==> config.mk <==
export PLATFORM = ihp-sg13g2
export DESIGN_NAME = led_pulse_stretch
export DESIGN_NICKNAME = d
export VERILOG_FILES = /design/src/rtl/led_pulse_stretch.sv
export SDC_FILE = /design/constraint.sdc
export NUM_CORES = 1
export LEC_CHECK = 0
export ABC_AREA = 1
export BUFFER_PORTS_ARGS = -buffer_cell sg13g2_buf_2
export CAP_MARGIN = 20
export CELL_PAD_IN_SITES_DETAIL_PLACEMENT = 1
export CELL_PAD_IN_SITES_GLOBAL_PLACEMENT = 2
export CORE_MARGIN = 20
export CORE_UTILIZATION = 40
export DETAILED_ROUTE_END_ITERATION = 10
export PLACE_DENSITY_LB_ADDON = 0.1
export SLEW_MARGIN = 20
export SYNTH_ARGS = -nofsm -noshare
export SYNTH_HDL_FRONTEND = slang
export SYNTH_SLANG_ARGS = --single-unit
==> constraint.sdc <==
create_clock -name clk -period 3.4 [get_ports clk]
set_clock_uncertainty 0.05 [all_clocks]
set_input_delay 0 -clock clk [delete_from_list [all_inputs] [get_ports clk]]
set_output_delay 0 -clock clk [all_outputs]
set_load 0.05 [all_outputs]
==> src/rtl/led_pulse_stretch.sv <==
// led_pulse_stretch: per-channel LED pulse stretcher.
// Each 0->1 event on event_in starts a visible on-phase of ON_TICKS ticks,
// followed by a forced off-gap of OFF_TICKS ticks. At most one further event
// is remembered while busy and replayed when the gap ends. A single shared
// prescaler generates the tick, so all channels share tick phase.
module led_pulse_stretch #(
    parameter int    WIDTH         = 4,
    parameter string POLARITY      = "LOW",
    parameter int    TIMEOUT       = 50000,
    parameter int    TIMEOUT_WIDTH = 16,
    parameter int    ON_TICKS      = 50,
    parameter int    OFF_TICKS     = 20,
    parameter int    TICK_WIDTH    = 8
) (
    input  logic             clk,
    input  logic             reset,
    input  logic [WIDTH-1:0] event_in,
    output logic [WIDTH-1:0] data_out,
    output logic [WIDTH-1:0] busy
);

    localparam logic [1:0] IDLE = 2'd0;
    localparam logic [1:0] ON   = 2'd1;
    localparam logic [1:0] GAP  = 2'd2;

    // Active-high output when POLARITY is "HIGH", otherwise active-low.
    localparam logic ACTIVE_HIGH = (POLARITY == "HIGH");

    localparam logic [TIMEOUT_WIDTH-1:0] PRESCALE_LAST = TIMEOUT_WIDTH'(TIMEOUT - 1);
    localparam logic [TICK_WIDTH-1:0]    ON_LOAD       = TICK_WIDTH'(ON_TICKS);
    localparam logic [TICK_WIDTH-1:0]    OFF_LOAD      = TICK_WIDTH'(OFF_TICKS);
    localparam logic [TICK_WIDTH-1:0]    LAST_TICK     = TICK_WIDTH'(1);

    logic [TIMEOUT_WIDTH-1:0] prescale;
    logic                     tick;
    logic [WIDTH-1:0]         event_prev;
    logic [WIDTH-1:0]         evt;
    logic [WIDTH-1:0]         pending;
    logic [1:0]               state [WIDTH];
    logic [TICK_WIDTH-1:0]    count [WIDTH];

    assign tick = (prescale == PRESCALE_LAST);
    assign evt  = event_in & ~event_prev;

    // Shared prescaler: counts 0..TIMEOUT-1 and wraps on the tick cycle.
    always_ff @(posedge clk) begin
        if (reset || tick) begin
            prescale <= '0;
        end else begin
            prescale <= prescale + 1'b1;
        end
    end

    // Previous-sample register; also loads during reset so a level already
    // high at reset release is not seen as a rising edge.
    always_ff @(posedge clk) begin
        event_prev <= event_in;
    end

    // Per-channel IDLE/ON/GAP sequencing with one-deep event memory.
    always_ff @(posedge clk) begin
        if (reset) begin
            pending  <= '0;
            data_out <= {WIDTH{~ACTIVE_HIGH}};
            for (int unsigned i = 0; i < WIDTH; i++) begin
                state[i] <= IDLE;
                count[i] <= '0;
            end
        end else begin
            for (int unsigned i = 0; i < WIDTH; i++) begin
                data_out[i] <= (state[i] == ON) ~^ ACTIVE_HIGH;
                case (state[i])
                    IDLE: begin
                        if (evt[i]) begin
                            state[i] <= ON;
                            count[i] <= ON_LOAD;
                        end
                    end
                    ON: begin
                        if (evt[i]) begin
                            pending[i] <= 1'b1;
                        end
                        if (tick) begin
                            if (count[i] == LAST_TICK) begin
                                state[i] <= GAP;
                                count[i] <= OFF_LOAD;
                            end else begin
                                count[i] <= count[i] - 1'b1;
                            end
                        end
                    end
                    GAP: begin
                        if (tick && count[i] == LAST_TICK) begin
                            // An event arriving on the exit tick counts as pending.
                            if (pending[i] || evt[i]) begin
                                state[i] <= ON;
                                count[i] <= ON_LOAD;
                            end else begin
                                state[i] <= IDLE;
                                count[i] <= '0;
                            end
                            pending[i] <= 1'b0;
                        end else begin
                            if (evt[i]) begin
                                pending[i] <= 1'b1;
                            end
                            if (tick) begin
                                count[i] <= count[i] - 1'b1;
                            end
                        end
                    end
                    default: begin
                        state[i]   <= IDLE;
                        count[i]   <= '0;
                        pending[i] <= 1'b0;
                    end
                endcase
            end
        end
    end

    // Busy whenever the channel is not idle.
    always_comb begin
        busy = '0;
        for (int unsigned i = 0; i < WIDTH; i++) begin
            busy[i] = (state[i] != IDLE);
        end
    end

endmodule

Yosys cells after proc, flatten, opt, wreduce, memory -nomap -nowiden
Memories as Yosys holds them, arrays and structs flattened.
Index checks and enable logic that the tools add are counted.
Widths: inputs -> output; s select.

word-level totals
  word-level logic and storage cells = 289
  RAM bits = 40
  output and inout bits = 8
  input bits = 6
  bits in registers = 28
  memories kept = 2

cells by class
  eq/ne operators = 13
  reduce and logical (&&, ||, !) cells = 21
  bitwise logic cells = 54
  $add $sub $neg = 5
  multiplexer cells = 187

memories
  name   depth  width  read ports  clocked after memory_dff  wr ports  line  RTL
  count  4      8      4           0                         4         40    logic [TICK_WIDTH-1:0] count [WIDTH];
  state  4      2      4           0                         4         39    logic [1:0] state [WIDTH];

operators with widths
  cell                   count
  $mux 8                 28
  $mux 1                 135
  $or 1x1->1             48
  $mux 2                 20
  $eq 8x1->1 const B     4
  $sub 8x1->8 const B    4
  $add 16x1->16 const B  1
  $eq 16x16->1 const B   1
  $pmux 1 s3             4
  $reduce_or 3->1        4
  $eq 2x1->1 const B     4
  $eq 2x2->1 const B     4
  $logic_not 2->1        4
  $reduce_bool 2->1      4
  $logic_or 1x1->1       5
  $and 4x4->4            1
  $logic_and 1x1->1      4
  $not 1->1              4
  $not 4->4              1

Depth between registers and ports, before layout
Gate-level depths: netlist (run 1).

  depth after elaboration = 13
  depth in mapped cells = 13
  mapped depth without buffers = 12

Least setup slack after synthesis (run 1)
No wires, ideal clock.

  kind = reg2reg
  from = register prescale[0]
  to = register prescale[15]
  stages on the path, launching flop included = 10
  library setup time = 0.119 ns
  buffers on the path = 0
  slack = 2.033 ns
  required time = 3.231 ns
  arrival = 1.198 ns
  cell sequence = dfrbpq_1 -> nand2_2 -> nor3_2 -> nand4_1 -> nor3_2 -> nand4_1 -> nor3_2 -> nand2_2 -> nand2b_2 -> nor2b_2

between the ends
  cells in the longest elaborated chain, start to end = 2

RTL lines
  element                                                                line  RTL
  start, declared                                                        34    logic [TIMEOUT_WIDTH-1:0] prescale;
  start signal, assigned                                                 50    prescale <= prescale + 1'b1;
  parallel branches: the longest is 2 deep, another holds $add 16x1->16  n/a

Parallel ways; which one is timed is not known.
A chain may end at the register's enable or synchronous reset.

==> flow_summary.json, run 1 <==
{
  "status": "finished with violations",
  "violations": "fanout limit",
  "seq_area_frac_synth_pct": 50.0,
  "metal2_length_um": 6420,
  "required_ns": 3.55,
  "antenna_found_initial": 0,
  "num_vias": 3143,
  "synth_area_leaders": "dfrbpq_1, nand2_1, nor2_1",
  "critPathMaxStageDelay_ns": 0.35,
  "slew_headroom_pct": 86.6,
  "leakagePower_nw": 484,
  "final_util_pct": 48.6,
  "fp.dieH_um": 169,
  "cts_tree": "done",
  "wl_um": 11300,
  "coreArea_sq_um": 16000,
  "grt_max_degree": 17,
  "drv_fanout": 1,
  "min_period_ns": 1.73,
  "setup-tns-final_ns": 0,
  "rsz0062_at_grt": "false",
  "antenna_left": 0,
  "synth_area_sq_um": 6660,
  "drive_gt1_share_pct": 7.20,
  "path_cells": "nand2_2, nor3_2, nand3_1, inv_1, nand2_1, nor2b_1, nor2_1, nor3_1",
  "wl_metal3_um": 4830,
  "dieArea_sq_um": 28600,
  "vias_per_cell": 5.39,
  "clock_latency_ns": 0.34,
  "die_x_um": 169,
  "cts_htree_levels": 4,
  "synth_warnings": 1,
  "port_buffers": 13,
  "multi_input_area_sq_um": 2930,
  "min_path_type": "in2reg",
  "path_max_fanout": 6,
  "irDropWorstVdd_v": 0.00348,
  "top_layer": "Metal4",
  "drtIter0Drc": 94,
  "crit_slowest_cell": "nand3_1",
  "synthFlopType": "dfrbpq_1",
  "setup_viol": 0,
  "drv_slew": 0,
  "antenna_cells_inserted": 0,
  "dpl.hpwl_um": 8850,
  "cts_inserted_buffers": 17,
  "crit_family": "simple AND/OR/NAND/NOR gates",
  "synth.distinct_cells": 31,
  "syn_inst": 471,
  "synth_area_leader_cell": "dfrbpq_1",
  "synth_seq_cells": 68,
  "syn_to_final_growth_pct": 16.9,
  "max_freq_mhz": 579,
  "power_density_nw_per_um2": 232,
  "synth_top_cells_by_count": "nand2_1, dfrbpq_1, inv_1",
  "arrival_ns": 1.88,
  "wl_per_cell_um": 19.5,
  "period_share_pct": 50.8,
  "worstMarginPinSlew_ns": 0.336,
  "drt_first_pass_iters": 4,
  "io_pins": 14,
  "grt_pass1_wl_um": 19300,
  "nets": 579,
  "place.gp.congestion": 0.459,
  "drc": 0,
  "synth.most_common_cell": "nand2_1",
  "syn_area_per_cell_sq_um": 14.1,
  "row_count": 33,
  "final-hold-violation-count": 0,
  "grt_overflow": 0,
  "grt_pass1_vias": 3387,
  "fillers": 1181,
  "cp-end-kind": "flip-flop",
  "clk_pin_slew_worst_paths_ns": 0.03,
  "cts_sinks": 68,
  "drv_cap": 0,
  "clk_path_buf_depth": 2,
  "n_tap_cell": 0,
  "ff_latch_area_sq_um": 3330,
  "yosysTopAreaCellShare_pct": 50.0,
  "cp-start-kind": "flip-flop",
  "track_usage_pct": 5.88,
  "path_buf_inv": 1,
  "start_util_pct": 41.5,
  "route.metal4.wl_um": 86,
  "cts_root_buf": "buf_4",
  "crit_type": "reg2reg"
}
[where the power goes]
group	internal [mW]	total (mW)	switching [mW]
logic	0.0322	0.0956	0.0634
registers	1.10	1.11	0.0105
clock network	0.365	0.604	0.238
[what timing repair did]
item,4_1_cts,5_1_grt
gates resized for setup,0,0
setup endpoints to repair,0,0
setup buffers,0,0
endpoints found under the hold margin,13,0
hold buffers,5,0
[routing by layer]
| layer | GRT usage, % | vias up |
|---|---|---|
| Metal5 | 0 | - |
| Metal4 | 0 | 0 |
| Metal3 | 9.08 | 24 |
| Metal2 | 15.2 | 1384 |
| Metal1 | - | 1735 |
[flip-flops by register name, summed over array words and instances, names as in the netlist]
name        count
count          32
event_prev      4
prescale       16
pending         4
data_out        4
state           8
[through the flow]
step | instance area (sq um) | hold WS, ns | total power [mW] | std cells | setup WS, ns
finish | 7790 | 0.0824 | 1.81 | 583 | 1.67
global route | 7790 | 0.0581 | 1.88 | 583 | 1.47
CTS | 7790 | 0.0613 | 1.83 | 583 | 1.65
detailed placement | 7250 | 0.0483 | 1.21 | 549 | 1.66
global placement | 7250 | 0.0468 | 1.21 | 549 | 1.75
floorplan | 7150 | -0.0178 | 1.19 | 538 | 2.03
[cell usage in the layout (no fill, tap or decap), drive strengths merged, types with 4 or more instances in the layout]
master       count
buf             33
nand2           78
nand2b           6
o21ai           46
nor2b            7
nand4            7
nand3           32
a21oi           21
xor2             4
and2             4
dfrbpq          68
inv             78
nor2            67
tiehi           68
dlygate4sd3      5
nor4             7
xnor2           11
nor3            33
[kinds of logic (layout without fill, tap and decap cells)]
logic type | Yosys count | in the layout | share of synthesized area (%)
compound gates | 70 | 70 | 9.77
xor+xnor | 15 | 15 | 3.27
buf+inv | 71 | 116 | 5.99
flops | 68 | 68 | 50.0
other cells | 1 | 68 | 0.109
simple gates | 246 | 246 | 30.9
[final timing paths]
path          startpoint            end  slack (ns)  cells past startpoint
min          event_in[3]  event_prev[3]        0.08                      2
max          prescale[0]    count[3][7]        1.67                      8
min reg2reg  prescale[0]    prescale[0]        0.24                      1
max reg2reg  prescale[0]    count[3][7]        1.67                      8
[cell type report]
class / instances / share of cell area, %
multi-input cells: 331 / 37.6
tie cells: 68 / 6.33
inverters: 66 / 4.63
clock buffers: 17 / 5.03
flip-flops and latches: 68 / 42.8
clock inverters: 12 / 0.838
repair buffers: 21 / 2.84
Note: power is estimated with default switching activity, not from simulation.
==> run 2: changes to the inputs <==
- CORE_UTILIZATION: 40 -> 36
- clock period: 3.4 -> 1.45 ns (I/O delays scaled with it)
==> flow_summary.json, run 2 (synthesis gave the netlist of run 1 again) <==
{
  "min_path_type": "in2reg",
  "antenna_left": 0,
  "drt_first_pass_iters": 4,
  "crit_type": "reg2reg",
  "wl_per_cell_um": 19.3,
  "place.gp.congestion": 0.461,
  "arrival_ns": 1.61,
  "violations": "fanout limit",
  "numPlacedInstances": 602,
  "irDropWorstVdd_v": 0.00573,
  "layout_common_cells": "inv_1, tiehi, buf_1, nand2_1, dfrbpq_1",
  "cts_sinks": 68,
  "rsz0062_at_grt": "true",
  "fp.dieH_um": 176,
  "die_x_um": 176,
  "leakagePower_nw": 553,
  "setup-tns-final_ns": 0,
  "crit_slowest_cell": "dfrbpq_2",
  "path_cells": "nand2_2, nor3_2, buf_2, nand4_1, nor3_2, nand4_1, nor3_2, nand2_2, nand2b_2, nor2b_2",
  "drv_slew": 0,
  "period_share_pct": 99.9,
  "row_count": 35,
  "grt_pass1_vias": 3617,
  "power_density_nw_per_um2": 495,
  "power.total_mw": 4.28,
  "wl_um": 12700,
  "clock_latency_ns": 0.33,
  "drc": 0,
  "drtIter0Drc": 90,
  "syn_to_final_growth_pct": 29.6,
  "cts_tree": "done",
  "coreArea_sq_um": 18000,
  "n_tap_cell": 0,
  "cp-end-kind": "flip-flop",
  "track_usage_pct": 5.70,
  "cts_inserted_buffers": 17,
  "min_period_ns": 1.45,
  "path_max_fanout": 4,
  "path_buf_inv": 1,
  "cts_htree_levels": 4,
  "setup_viol": 0,
  "antenna_cells_inserted": 0,
  "worstMarginPinSlew_ns": 0.273,
  "dieArea_sq_um": 31000,
  "path_common_cell": "nor3_2",
  "slew_headroom_pct": 89.1,
  "grt_overflow": 0,
  "dpl.hpwl_um": 9490,
  "largest_reg_flops": 32,
  "fillers": 1310,
  "max_freq_mhz": 690,
  "nets": 655,
  "drive_gt1_share_pct": 17.6,
  "drv_fanout": 1,
  "cts_root_buf": "buf_4",
  "port_buffers": 13,
  "required_ns": 1.61,
  "grt_max_degree": 17,
  "top_register": "count",
  "num_vias": 3430,
  "reg.largest.list": "count (32), prescale (16), state (8)",
  "io_pins": 14,
  "clk_pin_slew_worst_paths_ns": 0.03,
  "drv_cap": 0,
  "vias_per_cell": 5.20,
  "status": "finished with violations",
  "crit_family": "simple AND/OR/NAND/NOR gates",
  "start_util_pct": 37.1,
  "grt_pass1_wl_um": 20800,
  "clk_path_buf_depth": 2,
  "stdcell_count": 659,
  "final_util_pct": 48.1,
  "antenna_found_initial": 0,
  "final-hold-violation-count": 0,
  "cp-start-kind": "flip-flop",
  "critPathMaxStageDelay_ns": 0.19,
  "hold_ws_ns": 0.0877
}
[run 2: cell types whose count changed in the layout (fill, tap and decap cells not counted), moves of 10 or more]
cell	change
nor2_2	+15
nand2_1	-16
buf_1	+63
nand2_2	+16
nor2_1	-15
dfrbpq_1	-10
dfrbpq_2	+10
[run 2: power by group]
part,internal [mW],switching [mW]
Clock,0.856,0.562
Combinational,0.0904,0.162
Sequential,2.58,0.0244
[run 2: per-layer routing]
layer / global-route usage (%) / up-vias / part of all wire, % / wire, um
Metal2: 14.7 / 1496 / 57 / 7260
Metal1: - / 1900 / - / -
Metal5: 0 / - / 0 / 0
Metal3: 8.83 / 34 / 42 / 5320
Metal4: 0 / 0 / 1.2 / 148
[run 2: layout make-up]
type	instances	area [sq um]	share of cell area (%)
clock inverters	12	65.3	0.756
multi-input cells	331	3120	36.1
repair buffers	97	836	9.68
tie cells	68	494	5.71
flip-flops and latches	68	3350	38.8
inverters	66	385	4.45
clock buffers	17	392	4.54
[run 2: per-stage QoR]
stage / area, sq um / worst slack, ns
after detailed placement: 7660 / -0.0682
after global routing: 8640 / -0.136
after global placement: 7660 / -0.00863
after CTS: 8300 / -0.0431
final: 8640 / 0.00139
after floorplan: 7150 / 0.0826
[run 2: final timing paths]
check / endpoint / slack [ns] / cells after the start / from
hold reg to reg: count[1][7] / 0.25 / 2 / count[1][7]
setup reg to reg: prescale[15] / 0.001 / 10 / prescale[1]
hold / removal: event_prev[2] / 0.09 / 2 / event_in[2]
setup / recovery: prescale[15] / 0.001 / 10 / prescale[1]
[run 2: timing repair]
| item | in CTS | in global routing |
|---|---|---|
| endpoints found under the setup margin | 19 | 50 |
| pin swaps | 4 | 28 |
| gates resized for setup | 6 | 65 |
| setup buffers | 11 | 14 |
| hold buffers | 5 | 0 |
| gates cloned | 0 | 0 |
| hold endpoints to repair | 18 | 0 |
[run 2: worst reg2reg max path: cells and delay by family (launching register included)]
family | cells | stage delay (ns)
flip-flops | 1 | 0.19
buffers and inverters | 1 | 0.11
AND/OR/NAND/NOR | 9 | 0.99
==> run 3: changes to the inputs <==
- CTS_BUF_LIST: default -> sg13g2_buf_16
==> flow_summary.json, run 3 (synthesis gave the netlist of run 1 again) <==
{
  "status": "finished with violations",
  "violations": "fanout limit, setup timing",
  "drv_slew": 0,
  "antenna_cells_inserted": 0,
  "crit_slowest_cell": "dfrbpq_2",
  "worstMarginPinSlew_ns": 0.284,
  "clk_path_buf_depth": 2,
  "power_frac_seq_pct": 49.3,
  "combPwrFrac_pct": 4.9,
  "drtIter0Drc": 113,
  "track_usage_pct": 5.81,
  "crit_family": "simple AND/OR/NAND/NOR gates",
  "wl_per_cell_um": 19.7,
  "cp-start-kind": "flip-flop",
  "dpl-instance-area_sq_um": 7660,
  "port_buffers": 13,
  "p_clk_share_pct": 45.8,
  "die_x_um": 176,
  "vias_per_cell": 5.18,
  "worst_slack_ns": -0.0116,
  "r2r_cells": 13,
  "drive_gt1_share_pct": 18.5,
  "wl_um": 13000,
  "cts_root_buf": "buf_16",
  "clock_latency_ns": 0.22,
  "largest_reg_flops": 32,
  "cts_tree": "done",
  "cp-end-kind": "flip-flop",
  "setup-tns-final_ns": -0.0116,
  "power.total_mw": 5.29,
  "fp.dieH_um": 176,
  "max_freq_mhz": 684,
  "route.metal4.wl_um": 111,
  "start_util_pct": 37.1,
  "grt_pass1_wl_um": 21000,
  "antenna_found_initial": 0,
  "slew_headroom_pct": 88.7,
  "syn_to_final_growth_pct": 35.8,
  "layout_common_cells": "tiehi, inv_1, nand2_1, buf_1, dfrbpq_1",
  "place.gp.congestion": 0.461,
  "io_pins": 14,
  "setup_viol": 1,
  "p_sw_uw": 897,
  "reg.largest.list": "count (32), prescale (16), state (8)",
  "regToRegSetupSlack_ns": -0.01,
  "cts_sinks": 68,
  "num_vias": 3411,
  "stdcell_count": 659,
  "required_ns": 1.48,
  "leakagePower_nw": 541,
  "dpl.hpwl_um": 9490,
  "grt_pass1_vias": 3627,
  "n_tap_cell": 0,
  "final_util_pct": 50.4,
  "rsz0062_at_grt": "true",
  "p_int_mw": 4.39,
  "reg2reg_from": "prescale[4]",
  "antenna_left": 0,
  "drc": 0,
  "period_share_pct": 101,
  "path_max_fanout": 6,
  "coreArea_sq_um": 18000,
  "wl_metal3_um": 5230,
  "whs_endpoint": "event_prev[0]",
  "pre_cts_ws_ns": -0.0682,
  "min_period_ns": 1.46,
  "min_path_type": "in2reg",
  "numPlacedInstances": 602,
  "drv_fanout": 1,
  "irDropWorstVdd_v": 0.0114,
  "metal2_length_um": 7620,
  "design_area_sq_um": 9050,
  "path_cells": "inv_2, nand4_1, nor2_2, nand3_1, buf_8, nor2_2, nand2_2, nand2_2, nor2_2, inv_2, o21ai_1, buf_2, o21ai_1",
  "cts_inserted_buffers": 17,
  "final_common_cell": "tiehi",
  "path_common_cell": "nor2_2",
  "nets": 655,
  "drv_cap": 0,
  "cts_htree_levels": 4,
  "grt_overflow": 0,
  "whs_path_depth": 2,
  "critPathMaxStageDelay_ns": 0.19,
  "sw_frac_of_total_pct": 17.0,
  "grt_max_degree": 17,
  "row_count": 35,
  "drt_first_pass_iters": 4,
  "clk_pin_slew_worst_paths_ns": 0.02,
  "dieArea_sq_um": 31000,
  "r2r_end": "count[0][4]",
  "arrival_ns": 1.50,
  "crit_type": "reg2reg",
  "final-hold-violation-count": 0,
  "power_density_nw_per_um2": 585,
  "path_buf_inv": 4,
  "min_from": "event_in[0]",
  "hold_ws_ns": 0.204,
  "top_register": "count"
}
## run 3: cell count changes in the layout (fill, tap and decap cells not counted), moves of 4 or more
cell and delta:
buf_1 -6, buf_2 +4, buf_16 +17, nand2_2 -4, nand2_1 +4, buf_8 -15
## run 3: final cells by class
class / instances / area [sq um]
fill: 1278 / 8920
clock inverter: 12 / 65.3
inverter: 66 / 379
tie: 68 / 494
multi-input combinational: 331 / 3120
clock buffer: 17 / 771
timing repair buffer: 97 / 867
sequential: 68 / 3350
## run 3: how the worst max path moves through the flow
stage | start | endpoint | slack [ns] | cells past startpoint
finish | prescale[4] | count[0][4] | -0.01 | 13
CTS | prescale[2] | prescale[15] | -0.04 | 10
global route | prescale[2] | prescale[15] | -0.10 | 10
floorplan | prescale[0] | prescale[15] | 0.08 | 9
global placement | prescale[1] | prescale[15] | -0.009 | 10
detailed placement | prescale[1] | prescale[15] | -0.07 | 10
## run 3: worst reg2reg max path, stage delays in order, from the launching register on
cell      delay (ns)
dfrbpq_2        0.19
inv_2           0.04
nand4_1         0.15
nor2_2          0.09
nand3_1         0.12
buf_8           0.12
nor2_2          0.07
nand2_2         0.07
nand2_2         0.05
nor2_2          0.05
inv_2           0.05
o21ai_1         0.10
buf_2           0.10
o21ai_1         0.08
## run 3: what timing repair did
action / in CTS / in global routing
gates resized for setup: 5 / 68
hold buffers: 5 / 0
pin swaps: 4 / 27
setup buffers: 11 / 14
endpoints found under the hold margin: 6 / 0
setup endpoints to repair: 15 / 52
## run 3: metal layers
metal	vias up	global-route usage [%]	part of all wire, %
Metal1	1902	-	-
Metal4	0	0	0.86
Metal3	29	8.53	40
Metal2	1480	15.5	59
Metal5	-	0	0
## run 3: power by group through the flow
stage	clock (mW)	combinational, mW	sequential (mW)
after floorplan	0	0.162	2.63
after global placement	0	0.228	2.63
after detailed placement	0	0.231	2.63
after CTS	2.47	0.242	2.61
after global routing	2.56	0.293	2.61
final	2.42	0.258	2.61
